==> src/rtl/mem_arb_pkg.sv <==
// Shared definitions for the two-port memory arbiter: grant state encoding,
// port identifiers and the memory line width.
package mem_arb_pkg;

    // Width of one off-chip memory line in bits
    localparam int LINE_W = 256;

    // Port identifiers as stored in the "last served" register
    localparam logic PORT_IC = 1'b0;
    localparam logic PORT_DC = 1'b1;

    // Arbiter states: idle, or memory owned by port 0 / port 1
    typedef enum logic [1:0] {
        IDLE   = 2'd0,
        GRANT0 = 2'd1,
        GRANT1 = 2'd2
    } arbState_t;

    // Maps a port identifier onto the state that grants it
    function automatic arbState_t grantOf(input logic port);
        return (port == PORT_DC) ? GRANT1 : GRANT0;
    endfunction

endpackage

==> src/rtl/mem_arbiter.sv <==
// Round-robin arbiter sharing one line-wide data memory between the
// instruction-cache refill port (port 0) and the data-cache port (port 1).
// A grant is held until the memory acknowledges or the requester aborts,
// and every transaction is followed by one idle cycle with the memory
// request low so the memory model always sees a fresh request edge.
module mem_arbiter
    import mem_arb_pkg::*;
#(
    parameter int DATA_W = LINE_W,
    parameter int ADDR_W = 32
) (
    input  logic              clk_i,
    input  logic              rst_i,

    input  logic              p0_enable_i,
    input  logic              p0_write_i,
    input  logic [ADDR_W-1:0] p0_addr_i,
    input  logic [DATA_W-1:0] p0_data_i,
    output logic [DATA_W-1:0] p0_data_o,
    output logic              p0_ack_o,

    input  logic              p1_enable_i,
    input  logic              p1_write_i,
    input  logic [ADDR_W-1:0] p1_addr_i,
    input  logic [DATA_W-1:0] p1_data_i,
    output logic [DATA_W-1:0] p1_data_o,
    output logic              p1_ack_o,

    output logic              mem_enable_o,
    output logic              mem_write_o,
    output logic [ADDR_W-1:0] mem_addr_o,
    output logic [DATA_W-1:0] mem_data_o,
    input  logic [DATA_W-1:0] mem_data_i,
    input  logic              mem_ack_i
);

    arbState_t r_state;
    arbState_t w_nextState;
    logic      r_last;
    logic      w_nextLast;

    // State and last-served port register; reset makes port 0 win first contention
    always_ff @(posedge clk_i) begin
        if (rst_i) begin
            r_state <= IDLE;
            r_last  <= PORT_DC;
        end else begin
            r_state <= w_nextState;
            r_last  <= w_nextLast;
        end
    end

    // Next-state logic: round-robin pick in IDLE, release on ack or abort
    always_comb begin
        w_nextState = r_state;
        w_nextLast  = r_last;
        case (r_state)
            IDLE: begin
                if (p0_enable_i && p1_enable_i) begin
                    w_nextState = grantOf(~r_last);
                end else if (p0_enable_i) begin
                    w_nextState = GRANT0;
                end else if (p1_enable_i) begin
                    w_nextState = GRANT1;
                end
            end
            GRANT0: begin
                if (mem_ack_i) begin
                    w_nextState = IDLE;
                    w_nextLast  = PORT_IC;
                end else if (!p0_enable_i) begin
                    w_nextState = IDLE;
                end
            end
            GRANT1: begin
                if (mem_ack_i) begin
                    w_nextState = IDLE;
                    w_nextLast  = PORT_DC;
                end else if (!p1_enable_i) begin
                    w_nextState = IDLE;
                end
            end
            default: begin
                w_nextState = IDLE;
            end
        endcase
    end

    // Memory-side mux and per-port acks; IDLE parks the mux on port 0 with the request low
    always_comb begin
        mem_enable_o = 1'b0;
        mem_write_o  = 1'b0;
        mem_addr_o   = p0_addr_i;
        mem_data_o   = p0_data_i;
        p0_ack_o     = 1'b0;
        p1_ack_o     = 1'b0;
        case (r_state)
            GRANT0: begin
                mem_enable_o = p0_enable_i;
                mem_write_o  = p0_write_i;
                p0_ack_o     = mem_ack_i;
            end
            GRANT1: begin
                mem_enable_o = p1_enable_i;
                mem_write_o  = p1_write_i;
                mem_addr_o   = p1_addr_i;
                mem_data_o   = p1_data_i;
                p1_ack_o     = mem_ack_i;
            end
            default: begin
                mem_enable_o = 1'b0;
            end
        endcase
    end

    // Read data goes to both ports; only the ack tells a port the data is its own
    assign p0_data_o = mem_data_i;
    assign p1_data_o = mem_data_i;

endmodule

==> config.mk <==
export PLATFORM = asap7
export DESIGN_NAME = mem_arbiter
export DESIGN_NICKNAME = d
export VERILOG_FILES = /design/src/rtl/mem_arb_pkg.sv /design/src/rtl/mem_arbiter.sv
export SDC_FILE = /design/constraint.sdc
export NUM_CORES = 1
export LEC_CHECK = 0
export BUFFER_PORTS_ARGS = -buffer_cell BUFx2_ASAP7_75t_R
export CORE_AREA = 1 1 55.4 55.6
export CORNER = WC
export DETAILED_ROUTE_END_ITERATION = 8
export DIE_AREA = 0 0 56.4 56.6
export GPL_ROUTABILITY_DRIVEN = 0
export PLACE_DENSITY = 0.3
export SYNTH_ARGS = -nofsm -noshare
export SYNTH_HDL_FRONTEND = slang
export SYNTH_SLANG_ARGS = --single-unit
export TNS_END_PERCENT = 100
==> constraint.sdc <==
# times in ps, capacitances in fF
create_clock -name clk_i -period 410 [get_ports clk_i]
set_clock_uncertainty 20 [all_clocks]
set_input_delay 20.5 -clock clk_i [delete_from_list [all_inputs] [get_ports clk_i]]
set_output_delay 20.5 -clock clk_i [all_outputs]
set_load 0.5 [all_outputs]
==> results of run 1 <==
-- stage by stage --
step	util (%)	setup TNS (ps)	setup slack, ps	cells	hold slack, ps
after detailed placement	4.90	-152	-11.5	2143	21.0
after CTS	5.12	-10312	-49.9	2160	14.6
after global placement	4.90	-119	-10.6	2143	21.0
final	5.28	-9075	-48.2	2177	20.5
after global routing	5.28	-14501	-64.2	2177	19.9
after floorplan	-	0	72.2	1210	10.0
-- logic make-up (layout without fill, tap and decap cells) --
| group | after synthesis | count (layout) | share of synthesized area (%) |
|---|---|---|---|
| AO/OA/AOI/OAI | 296 | 296 | 27.1 |
| buffers and inverters | 612 | 974 | 47.7 |
| flip-flops | 3 | 3 | 0.812 |
| AND/OR/NAND/NOR | 299 | 299 | 24.4 |
-- registers in the layout, indices dropped and copies added (netlist names) --
| name | count |
|---|---|
| r_state | 2 |
| r_last | 1 |
-- synthesized netlist by cell type, drive strengths merged --
cell type,count
AND2,2
AND3,292
AND4,1
AO21,291
AO22,2
BUF,607
DFFHQN,3
INV,5
NAND2,2
NOR2,1
OA21,3
OR3,1
-- power groups by stage --
stage	clock [mW]	combinational (mW)	sequential, mW
final	0.0488	0.390	0.00931
after floorplan	0	0.235	0.00928
after detailed placement	0	0.353	0.00926
after global routing	0.0498	0.410	0.00938
after global placement	0	0.354	0.00929
after CTS	0.0489	0.379	0.00932
-- routing by layer --
metal	part of all wire (%)	vias up	wire, um	track usage, %
M6	2.0	44	378	1.27
M1	-	4334	-	-
M5	22	260	4020	8.31
M2	20	6302	3710	7.20
M4	31	1319	5700	11.0
M7	0.42	-	78	0.228
M3	25	1741	4700	7.21
-- final timing paths --
check | start | end | slack [ps] | cells after the start
hold / removal | p1_enable_i | r_state[1] | 20 | 3
hold reg to reg | r_last | r_last | 106 | 3
setup / recovery | r_state[0] | mem_data_o[30] | -48 | 6
setup reg to reg | r_state[0] | r_state[0] | 23 | 6
-- worst reg2reg max path, delay by kind of cell (launching register included) --
family	cells	stage delay, ps
AOI/OAI and AO/OA	1	28
buffers and inverters	2	98
DFF	1	122
and+or+nand+nor	3	96
-- what timing repair did --
action	in CTS	in global routing
endpoints found under the hold margin	2	0
endpoints found under the setup margin	292	292
setup buffers	4	13
gates cloned	8	4
gates resized for setup	104	86
hold buffers	1	0
pin swaps	4	3
-- area by class of cell --
class                      count  share of cell area (%)
timing repair buffer         965                    51.3
multi-input combinational    595                    35.8
tap                          605                    11.3
clock buffer                   4                   0.665
sequential                     3                   0.581
inverter                       5                   0.244
==> run_results.csv, run 1 <==
group,metric,value,unit
logic_synthesis,synth_cell_types,19,
sta,post-route-period-util,112,%
place,post_dp_cell_area,144,sq um
sta,relSlewSlack,68.9,%
power,pwr_density_cell,2880,nW/um^2
worst_hold_path,hold_class,"primary input to flip-flop",
logic_synthesis,syn_area,108,sq um
logic_synthesis,synth-warning-count,1,
power,pwr-share-clk,10.9,%
logic_synthesis,avgSynthCellArea,0.0890,sq um
clocking,clkTransAtPathRegs,10,ps
setup_path,crit_chain,"BUFx6f > BUFx3 > BUFx6f > AND3x1 > AO21x1 > BUFx2",
setup_path,path_max_fanout,22,
floorplan,die_h,56.6,um
sta,fmax,2.18,GHz
routing,via_per_inst,6.43,
grt,grt_pass1_wl,20800,um
sta,fin_crit,458,ps
floorplan,ios,1643,
floorplan,die-area,3190,sq um
final_layout,final_common_cell,"BUFx2",
sta,fin_ws,-48.2,ps
grt,grt_max_degree,40,
final_layout,fin_area,156,sq um
sta,report.final.slew_viol_count,0,
floorplan,core,2950,sq um
routing,drc,0,
grt,grt_overflow,0,
routing,drt_wl_total,18600,um
sta,rsz0062_at_grt,"true",
final_layout,fill_cells,10800,
routing,first_pass_iters,4,
clocking,clock_sinks,3,
clocking,clock_path_buffers,2,
job,drv_cap,0,
grt,grt_pass1_vias,12500,
final_layout,syn_to_final_growth,44.4,%
floorplan,die_w,56.4,um
power,netSwitchingPower,0.167,mW
clocking,clk_latency,50,ps
setup_path,cpLargestDelayFamily,"buffers and inverters",
setup_path,cp-start-kind,"flip-flop",
final_layout,layout-drive-gt1-share,76.7,%
sta,setup_violations,291,
setup_path,critPathMostFrequentCell,"BUFx6f",
routing,ant_nets,0,
routing,wl_per_cell,8.54,um
routing,drt-initial-drc-count,315,
logic_synthesis,synth_nets,2049,
logic_synthesis,synthCells,1210,
power,peakVddDrop,2.20,mV
setup_path,cp.buffers_inverters,4,
place,port_buffers,874,
logic_synthesis,ys_seq_area_share,0.812,%
setup_path,end_kind,"primary output",
final_layout,regArea,0.904,sq um
outcome,status,"finished, violations left",
power,p_int,0.279,mW
power,pwr-share-comb,87.0,%
sta,worst_pin_slew,99.5,ps
clocking,cts_buffers,3,
logic_synthesis,yosysTopAreaCell,"BUFx2",
logic_synthesis,yosys_register_bits,3,
final_layout,final_cell_mix,"834 x BUFx2, 285 x AND3x1, 220 x AO21x2",
final_layout,multi_input_area,55.8,sq um
setup_path,path_class,"flip-flop to primary output",
power,p_leak,2100,nW
floorplan,rows,201,
setup_path,crit_arrival,418,ps
setup_path,crit_path_max_incr_delay,122,ps
power,p_seq_share,2.1,%
sta,hold_viol_final,0,
power,finalPower,0.448,mW
clocking,cts_tree,"built",
logic_synthesis,synth_area_leaders,"BUFx2 38%, AND3x1 24%, AO21x2 21%, BUFx12f 8.3%, AO21x1 5.8%",
logic_synthesis,synth.top_cell.area_share,37.6,%
setup_path,cpMaxStageDelayCell,"DFFHQNx3",
final_layout,nets,2412,
floorplan,start_util,3.65,%
setup_path,crit_required,370,ps
routing,num_vias,14000,
clocking,htreeDepth,1,
power,switching_share,37.2,%
outcome,violations,"negative setup slack",
clocking,root_buffer,"BUFx16f",
grt,grt_usage,6.56,%
place,dp.final_hpwl,17500,um
final_layout,n_antenna_cell,0,
Power figures use the tool's default switching activity.
==> run 2, diff against run 1 <==
--- a/config.mk
+++ b/config.mk
@@ -12,6 +12,7 @@
 export DIE_AREA = 0 0 56.4 56.6
 export GPL_ROUTABILITY_DRIVEN = 0
 export PLACE_DENSITY = 0.3
+export REMOVE_ABC_BUFFERS = 1
 export SYNTH_ARGS = -nofsm -noshare
 export SYNTH_HDL_FRONTEND = slang
 export SYNTH_SLANG_ARGS = --single-unit
==> run 2 against run 1 <==
Effect of this change:
- the flow still finishes with violations (negative setup slack)
- total power shrank 7.3%
- global-route usage grew 4.9 points
- via count grew 5.1%
- critical endpoint is now mem_addr_o[20]
==> run_results.csv, run 2 (same netlist as run 1, synthesis figures left out) <==
group,metric,value,unit
sta,report.final.slew_viol_count,0,
sta,fmax,2.28,GHz
final_layout,largest_register_ffs,2,
worst_hold_path,min_from,"mem_data_i[5]",
sta,hold_viol_final,0,
grt,grt_pass1_wl,34300,um
final_layout,final_util,5.07,%
clocking,htreeDepth,1,
grt,use_m3,6.14,%
job,drv_cap,0,
floorplan,die_h,56.6,um
sta,fin_ws,-29.0,ps
routing,drt-initial-drc-count,386,
place,port_buffers,874,
power,p_leak,1900,nW
final_layout,nets,2376,
final_layout,fill_cells,10800,
grt,grt_overflow,0,
setup_path,r2r-end,"r_state[0]",
setup_path,cp-start-kind,"flip-flop",
clocking,clk_latency,48,ps
outcome,status,"finished, violations left",
routing,num_vias,14700,
floorplan,rows,201,
final_layout,final_cell_mix,"826 x BUFx2, 292 x AND3x1, 220 x AO21x2",
outcome,violations,"negative setup slack",
grt,grt_pass1_vias,12800,
routing,drt_wl_total,32000,um
sta,setup_violations,285,
place,dp.final_hpwl,29900,um
routing,via_per_inst,6.87,
setup_path,reg2reg_slack,67,ps
clocking,cts_tree,"built",
setup_path,cpMaxStageDelayCell,"DFFHQNx3",
setup_path,crit_required,370,ps
routing,ant_nets,0,
final_layout,layout.cells.non_filler,2141,
worst_hold_path,min_to,"p0_data_o[5]",
clocking,clock_sinks,3,
sta,worst_pin_slew,158,ps
place,post_dp_cell_area,143,sq um
clocking,clock_path_buffers,2,
floorplan,die-area,3190,sq um
floorplan,start_util,3.65,%
final_layout,layout-drive-gt1-share,75.6,%
setup_path,worstRegToRegCells,5,
setup_path,path_class,"flip-flop to primary output",
floorplan,ios,1643,
setup_path,crit_arrival,398,ps
setup_path,end_kind,"primary output",
sta,rsz0062_at_grt,"true",
worst_hold_path,hold_class,"primary input to primary output",
grt,groute.layer.m4.usage,17.9,%
floorplan,die_w,56.4,um
final_layout,n_antenna_cell,0,
setup_path,timing.rr.start,"r_state[0]",
power,pwr_density_cell,2780,nW/um^2
place,dpl.cell_count,2130,
final_layout,fin_area,150,sq um
clocking,clkTransAtPathRegs,9,ps
clocking,root_buffer,"BUFx16f",
routing,drc,0,
final_layout,final_common_cell,"BUFx2",
clocking,cts_buffers,3,
routing,first_pass_iters,4,
setup_path,cp.buffers_inverters,4,
setup_path,crit_chain,"NAND2x2 > BUFx3 > BUFx12f > BUFx6f > AO21x2 > BUFx2",
final_layout,largest-register,"r_state",
grt,grt_usage,11.4,%
routing,wl_per_cell,15.0,um
grt,m2_usage,7.34,%
worst_hold_path,hold_depth,0,
setup_path,path_max_fanout,23,
grt,grt_busiest_layer,"M5",
sta,fin_tns_setup,-5198,ps
sta,post-route-period-util,107,%
final_layout,top_regs,"r_state: 2 flops, r_last: 1 flops",
power,peakVddDrop,2.17,mV
sta,relSlewSlack,50.5,%
sta,fin_crit,439,ps
floorplan,core,2950,sq um
final_layout,syn_to_final_growth,38.8,%
setup_path,critical_path.startpoint,"r_state[0]",
setup_path,cpLargestDelayFamily,"buffers and inverters",
setup_path,crit_path_max_incr_delay,122,ps
grt,grt_max_degree,46,
==> run 2: cell types whose count changed in the layout (fill, tap and decap cells not counted), moves of 5 or more <==
cell     previous run  this run
BUFx12f            27        20
BUFx2             834       826
AND3x1            285       292
AND3x2              5         0
BUFx6f             37        19
==> run 2: area by class of cell <==
type | count | area [sq um] | share of cell area, %
Inverter | 5 | 0.365 | 0.244
Multi-Input combinational cell | 595 | 55.5 | 37.1
Sequential cell | 3 | 0.904 | 0.605
Tap cell | 605 | 17.6 | 11.8
Timing Repair Buffer | 929 | 74.1 | 49.6
Clock buffer | 4 | 1.04 | 0.692
==> run 2: stage by stage <==
| stage | hold WS (ps) | power, mW | setup slack, ps |
|---|---|---|---|
| after detailed placement | 25.5 | 0.349 | -3.34 |
| after global placement | 25.5 | 0.350 | 1.01 |
| final | 23.7 | 0.415 | -29.0 |
| after global routing | 23.2 | 0.434 | -53.4 |
| after CTS | 25.5 | 0.406 | -37.4 |
| after floorplan | 10.0 | 0.167 | -1982 |
==> run 2: worst register-to-register path, stage delays in order (launching register included) <==
cell,delay (ps)
DFFHQNx3,122
BUFx12f,47
AND3x1,38
OA21x2,28
NOR2x1,16
AND4x1,50
==> run 2: how the worst max path moves through the flow <==
stage                      endpoint  slack, ps  cells after the start
floorplan             mem_addr_o[0]      -1982                      2
finish               mem_addr_o[20]        -29                      6
global route        mem_data_o[197]        -53                      8
CTS                   mem_addr_o[0]        -37                      5
detailed placement  mem_data_o[188]         -3                      5
global placement     mem_data_o[20]          1                      6
==> run 2: what timing repair did <==
item | in CTS | in global routing
hold buffers | 1 | 0
gates resized for setup | 47 | 85
endpoints found under the hold margin | 1 | 0
cloned | 0 | 2
pin swaps | 0 | 41
endpoints found under the setup margin | 288 | 290
setup buffers | 0 | 4
==> run 2: metal layers <==
layer	routed length [um]	part of all wire [%]
M6	3840	12
M4	9050	28
M7	1510	4.7
M2	3880	12
M3	4100	13
M5	9650	30
==> run 2: power by group <==
part	internal (mW)	leakage, nW	switching (mW)
clock network	0.0411	22.2	0.00696
registers	0.00836	10.0	0.000955
logic	0.214	1870	0.142
total	0.263	1900	0.150
==> run 3, diff against run 2 <==
--- a/config.mk
+++ b/config.mk
@@ -13,6 +13,7 @@
 export GPL_ROUTABILITY_DRIVEN = 0
 export PLACE_DENSITY = 0.3
 export REMOVE_ABC_BUFFERS = 1
+export SETUP_SLACK_MARGIN = 10.0
 export SYNTH_ARGS = -nofsm -noshare
 export SYNTH_HDL_FRONTEND = slang
 export SYNTH_SLANG_ARGS = --single-unit
==> run 3 against run 2 <==
Effect of this change:
- the flow still finishes with violations (negative setup slack)
- critical path type unchanged
- first-iteration DRC count decreased by 1.3%
- routed wire length grew 0.86%
- flip-flop and latch count unchanged
- sequential share of layout area about the same
- combinational power grew 10%
- non-clock buffer count increased by 37
- maximum frequency fell by 2.0%
- largest power group unchanged
- via count up 0.97%
- count of clock-buffer cells in the layout did not move
==> run_results.csv, run 3 (same netlist as run 1, synthesis figures left out) <==
group,metric,value,unit
floorplan,rows,201,
sta,relSlewSlack,59.3,%
clocking,clkTransAtPathRegs,9,ps
clocking,clk_latency,48,ps
place,dp.final_hpwl,29900,um
setup_path,crit_required,370,ps
floorplan,ios,1643,
routing,drt_wl_total,32300,um
setup_path,path_max_fanout,44,
setup_path,crit_path_end,"mem_data_o[251]",
job,drv_cap,0,
power,pwr-share-comb,87.3,%
setup_path,r2r-end,"r_state[0]",
clocking,htreeDepth,1,
power,p_seq_share,2.0,%
grt,grt_max_degree,46,
floorplan,die_w,56.4,um
setup_path,reg2reg_slack,46,ps
final_layout,top_regs,"r_state: 2 flops, r_last: 1 flops",
grt,grt_pass1_wl,34300,um
power,pwr_density_cell,2830,nW/um^2
setup_path,end_kind,"primary output",
sta,hold_viol_final,0,
final_layout,layout-drive-gt1-share,76.2,%
sta,fin_crit,448,ps
sta,worst_pin_slew,130,ps
sta,fmax,2.23,GHz
final_layout,fin_area,160,sq um
setup_path,path_class,"flip-flop to primary output",
sta,fin_ws,-37.7,ps
routing,first_pass_iters,4,
place,post_dp_cell_area,143,sq um
power,p_int,0.292,mW
power,switching_share,35.0,%
setup_path,cp-start-kind,"flip-flop",
worst_hold_path,hold_class,"primary input to primary output",
power,netSwitchingPower,0.158,mW
outcome,violations,"negative setup slack",
final_layout,final_common_cell,"BUFx2",
power,peakVddDrop,2.14,mV
floorplan,core,2950,sq um
sta,post-route-period-util,109,%
sta,rsz0062_at_grt,"true",
routing,drt-initial-drc-count,381,
routing,ant_nets,0,
power,pwr-share-clk,10.6,%
clocking,cts_buffers,3,
routing,wl_per_cell,14.8,um
final_layout,fill_cells,10800,
setup_path,critical_path.startpoint,"r_state[0]",
sta,fin_tns_setup,-6673,ps
grt,grt_usage,11.5,%
routing,drc,0,
final_layout,n_antenna_cell,0,
floorplan,die_h,56.6,um
sta,report.final.slew_viol_count,0,
floorplan,start_util,3.65,%
floorplan,die-area,3190,sq um
clocking,clock_path_buffers,2,
grt,grt_overflow,0,
final_layout,final_cell_mix,"746 x BUFx2, 291 x AND3x1, 220 x AO21x2",
power,finalPower,0.452,mW
setup_path,crit_arrival,407,ps
final_layout,largest_register_ffs,2,
clocking,cts_tree,"built",
routing,num_vias,14800,
final_layout,largest-register,"r_state",
final_layout,nets,2413,
final_layout,final_util,5.42,%
setup_path,timing.rr.start,"r_state[0]",
sta,setup_violations,290,
grt,grt_pass1_vias,12800,
place,port_buffers,874,
clocking,root_buffer,"BUFx16f",
final_layout,syn_to_final_growth,48.4,%
setup_path,worstRegToRegCells,6,
clocking,clock_sinks,3,
routing,via_per_inst,6.82,
outcome,status,"finished, violations left",
power,p_leak,2210,nW
## run 3: changes by cell type in the layout (fill, tap and decap cells not counted)
cell / delta
BUFx3: +80
BUFx12f: +29
AND3x2: +1
BUFx16f: +2
BUFx4f: -2
BUFx5: +1
AND3x1: -1
BUFx2: -80
BUFx6f: +7
## run 3: critical path, stage by stage (launching register included)
cell and delay (ps):
DFFHQNx3 115, BUFx3 43, BUFx12f 33, BUFx12f 42
AND3x1 38, AO21x2 42, BUFx2 31
## run 3: power groups by stage
stage	Combinational, mW	Clock (mW)	Sequential [mW]
detailed placement	0.340	0	0.00935
CTS	0.356	0.0483	0.00934
finish	0.395	0.0481	0.00913
floorplan	0.141	0	0.0265
global placement	0.341	0	0.00930
global route	0.413	0.0490	0.00923
## run 3: per-layer routing
metal  global-route usage [%]  routed length (um)
M6                       13.0                3840
M5                       20.5                9650
M2                       7.38                4000
M3                       6.15                4210
M7                       4.68                1540
M4                       17.8                9080
## run 3: cell type report
type | instances | area [sq um] | area share, %
Clock buffer | 4 | 1.04 | 0.648
Inverter | 5 | 0.365 | 0.228
Multi-Input combinational cell | 595 | 55.5 | 34.7
Sequential cell | 3 | 0.904 | 0.565
Tap cell | 605 | 17.6 | 11.0
Timing Repair Buffer | 966 | 84.4 | 52.8
## run 3: worst min path at each step
stage                               from       endpoint  slack, ps  cells after the start
after floorplan                    rst_i         r_last         10                      2
after global placement    mem_data_i[10]  p0_data_o[10]         25                      0
after detailed placement  mem_data_i[10]  p0_data_o[10]         25                      0
after CTS                 mem_data_i[10]  p0_data_o[10]         25                      0
after global routing      mem_data_i[61]  p0_data_o[61]         23                      0
final                      mem_data_i[5]   p0_data_o[5]         24                      0
## run 3: through the flow
stage	setup WS, ps	instances	hold slack, ps
after global routing	-51.2	2178	23.2
after CTS	-37.4	2143	25.5
after global placement	1.01	2130	25.5
final	-37.7	2178	23.5
after detailed placement	-3.34	2130	25.5
after floorplan	-1982	603	10.0
## run 3: timing repair
item,4_1_cts,5_1_grt
cloned,3,21
pin swaps,2,12
hold buffers,1,0
gates resized for setup,82,242
hold endpoints to repair,1,0
setup endpoints to repair,289,290
setup buffers,5,17
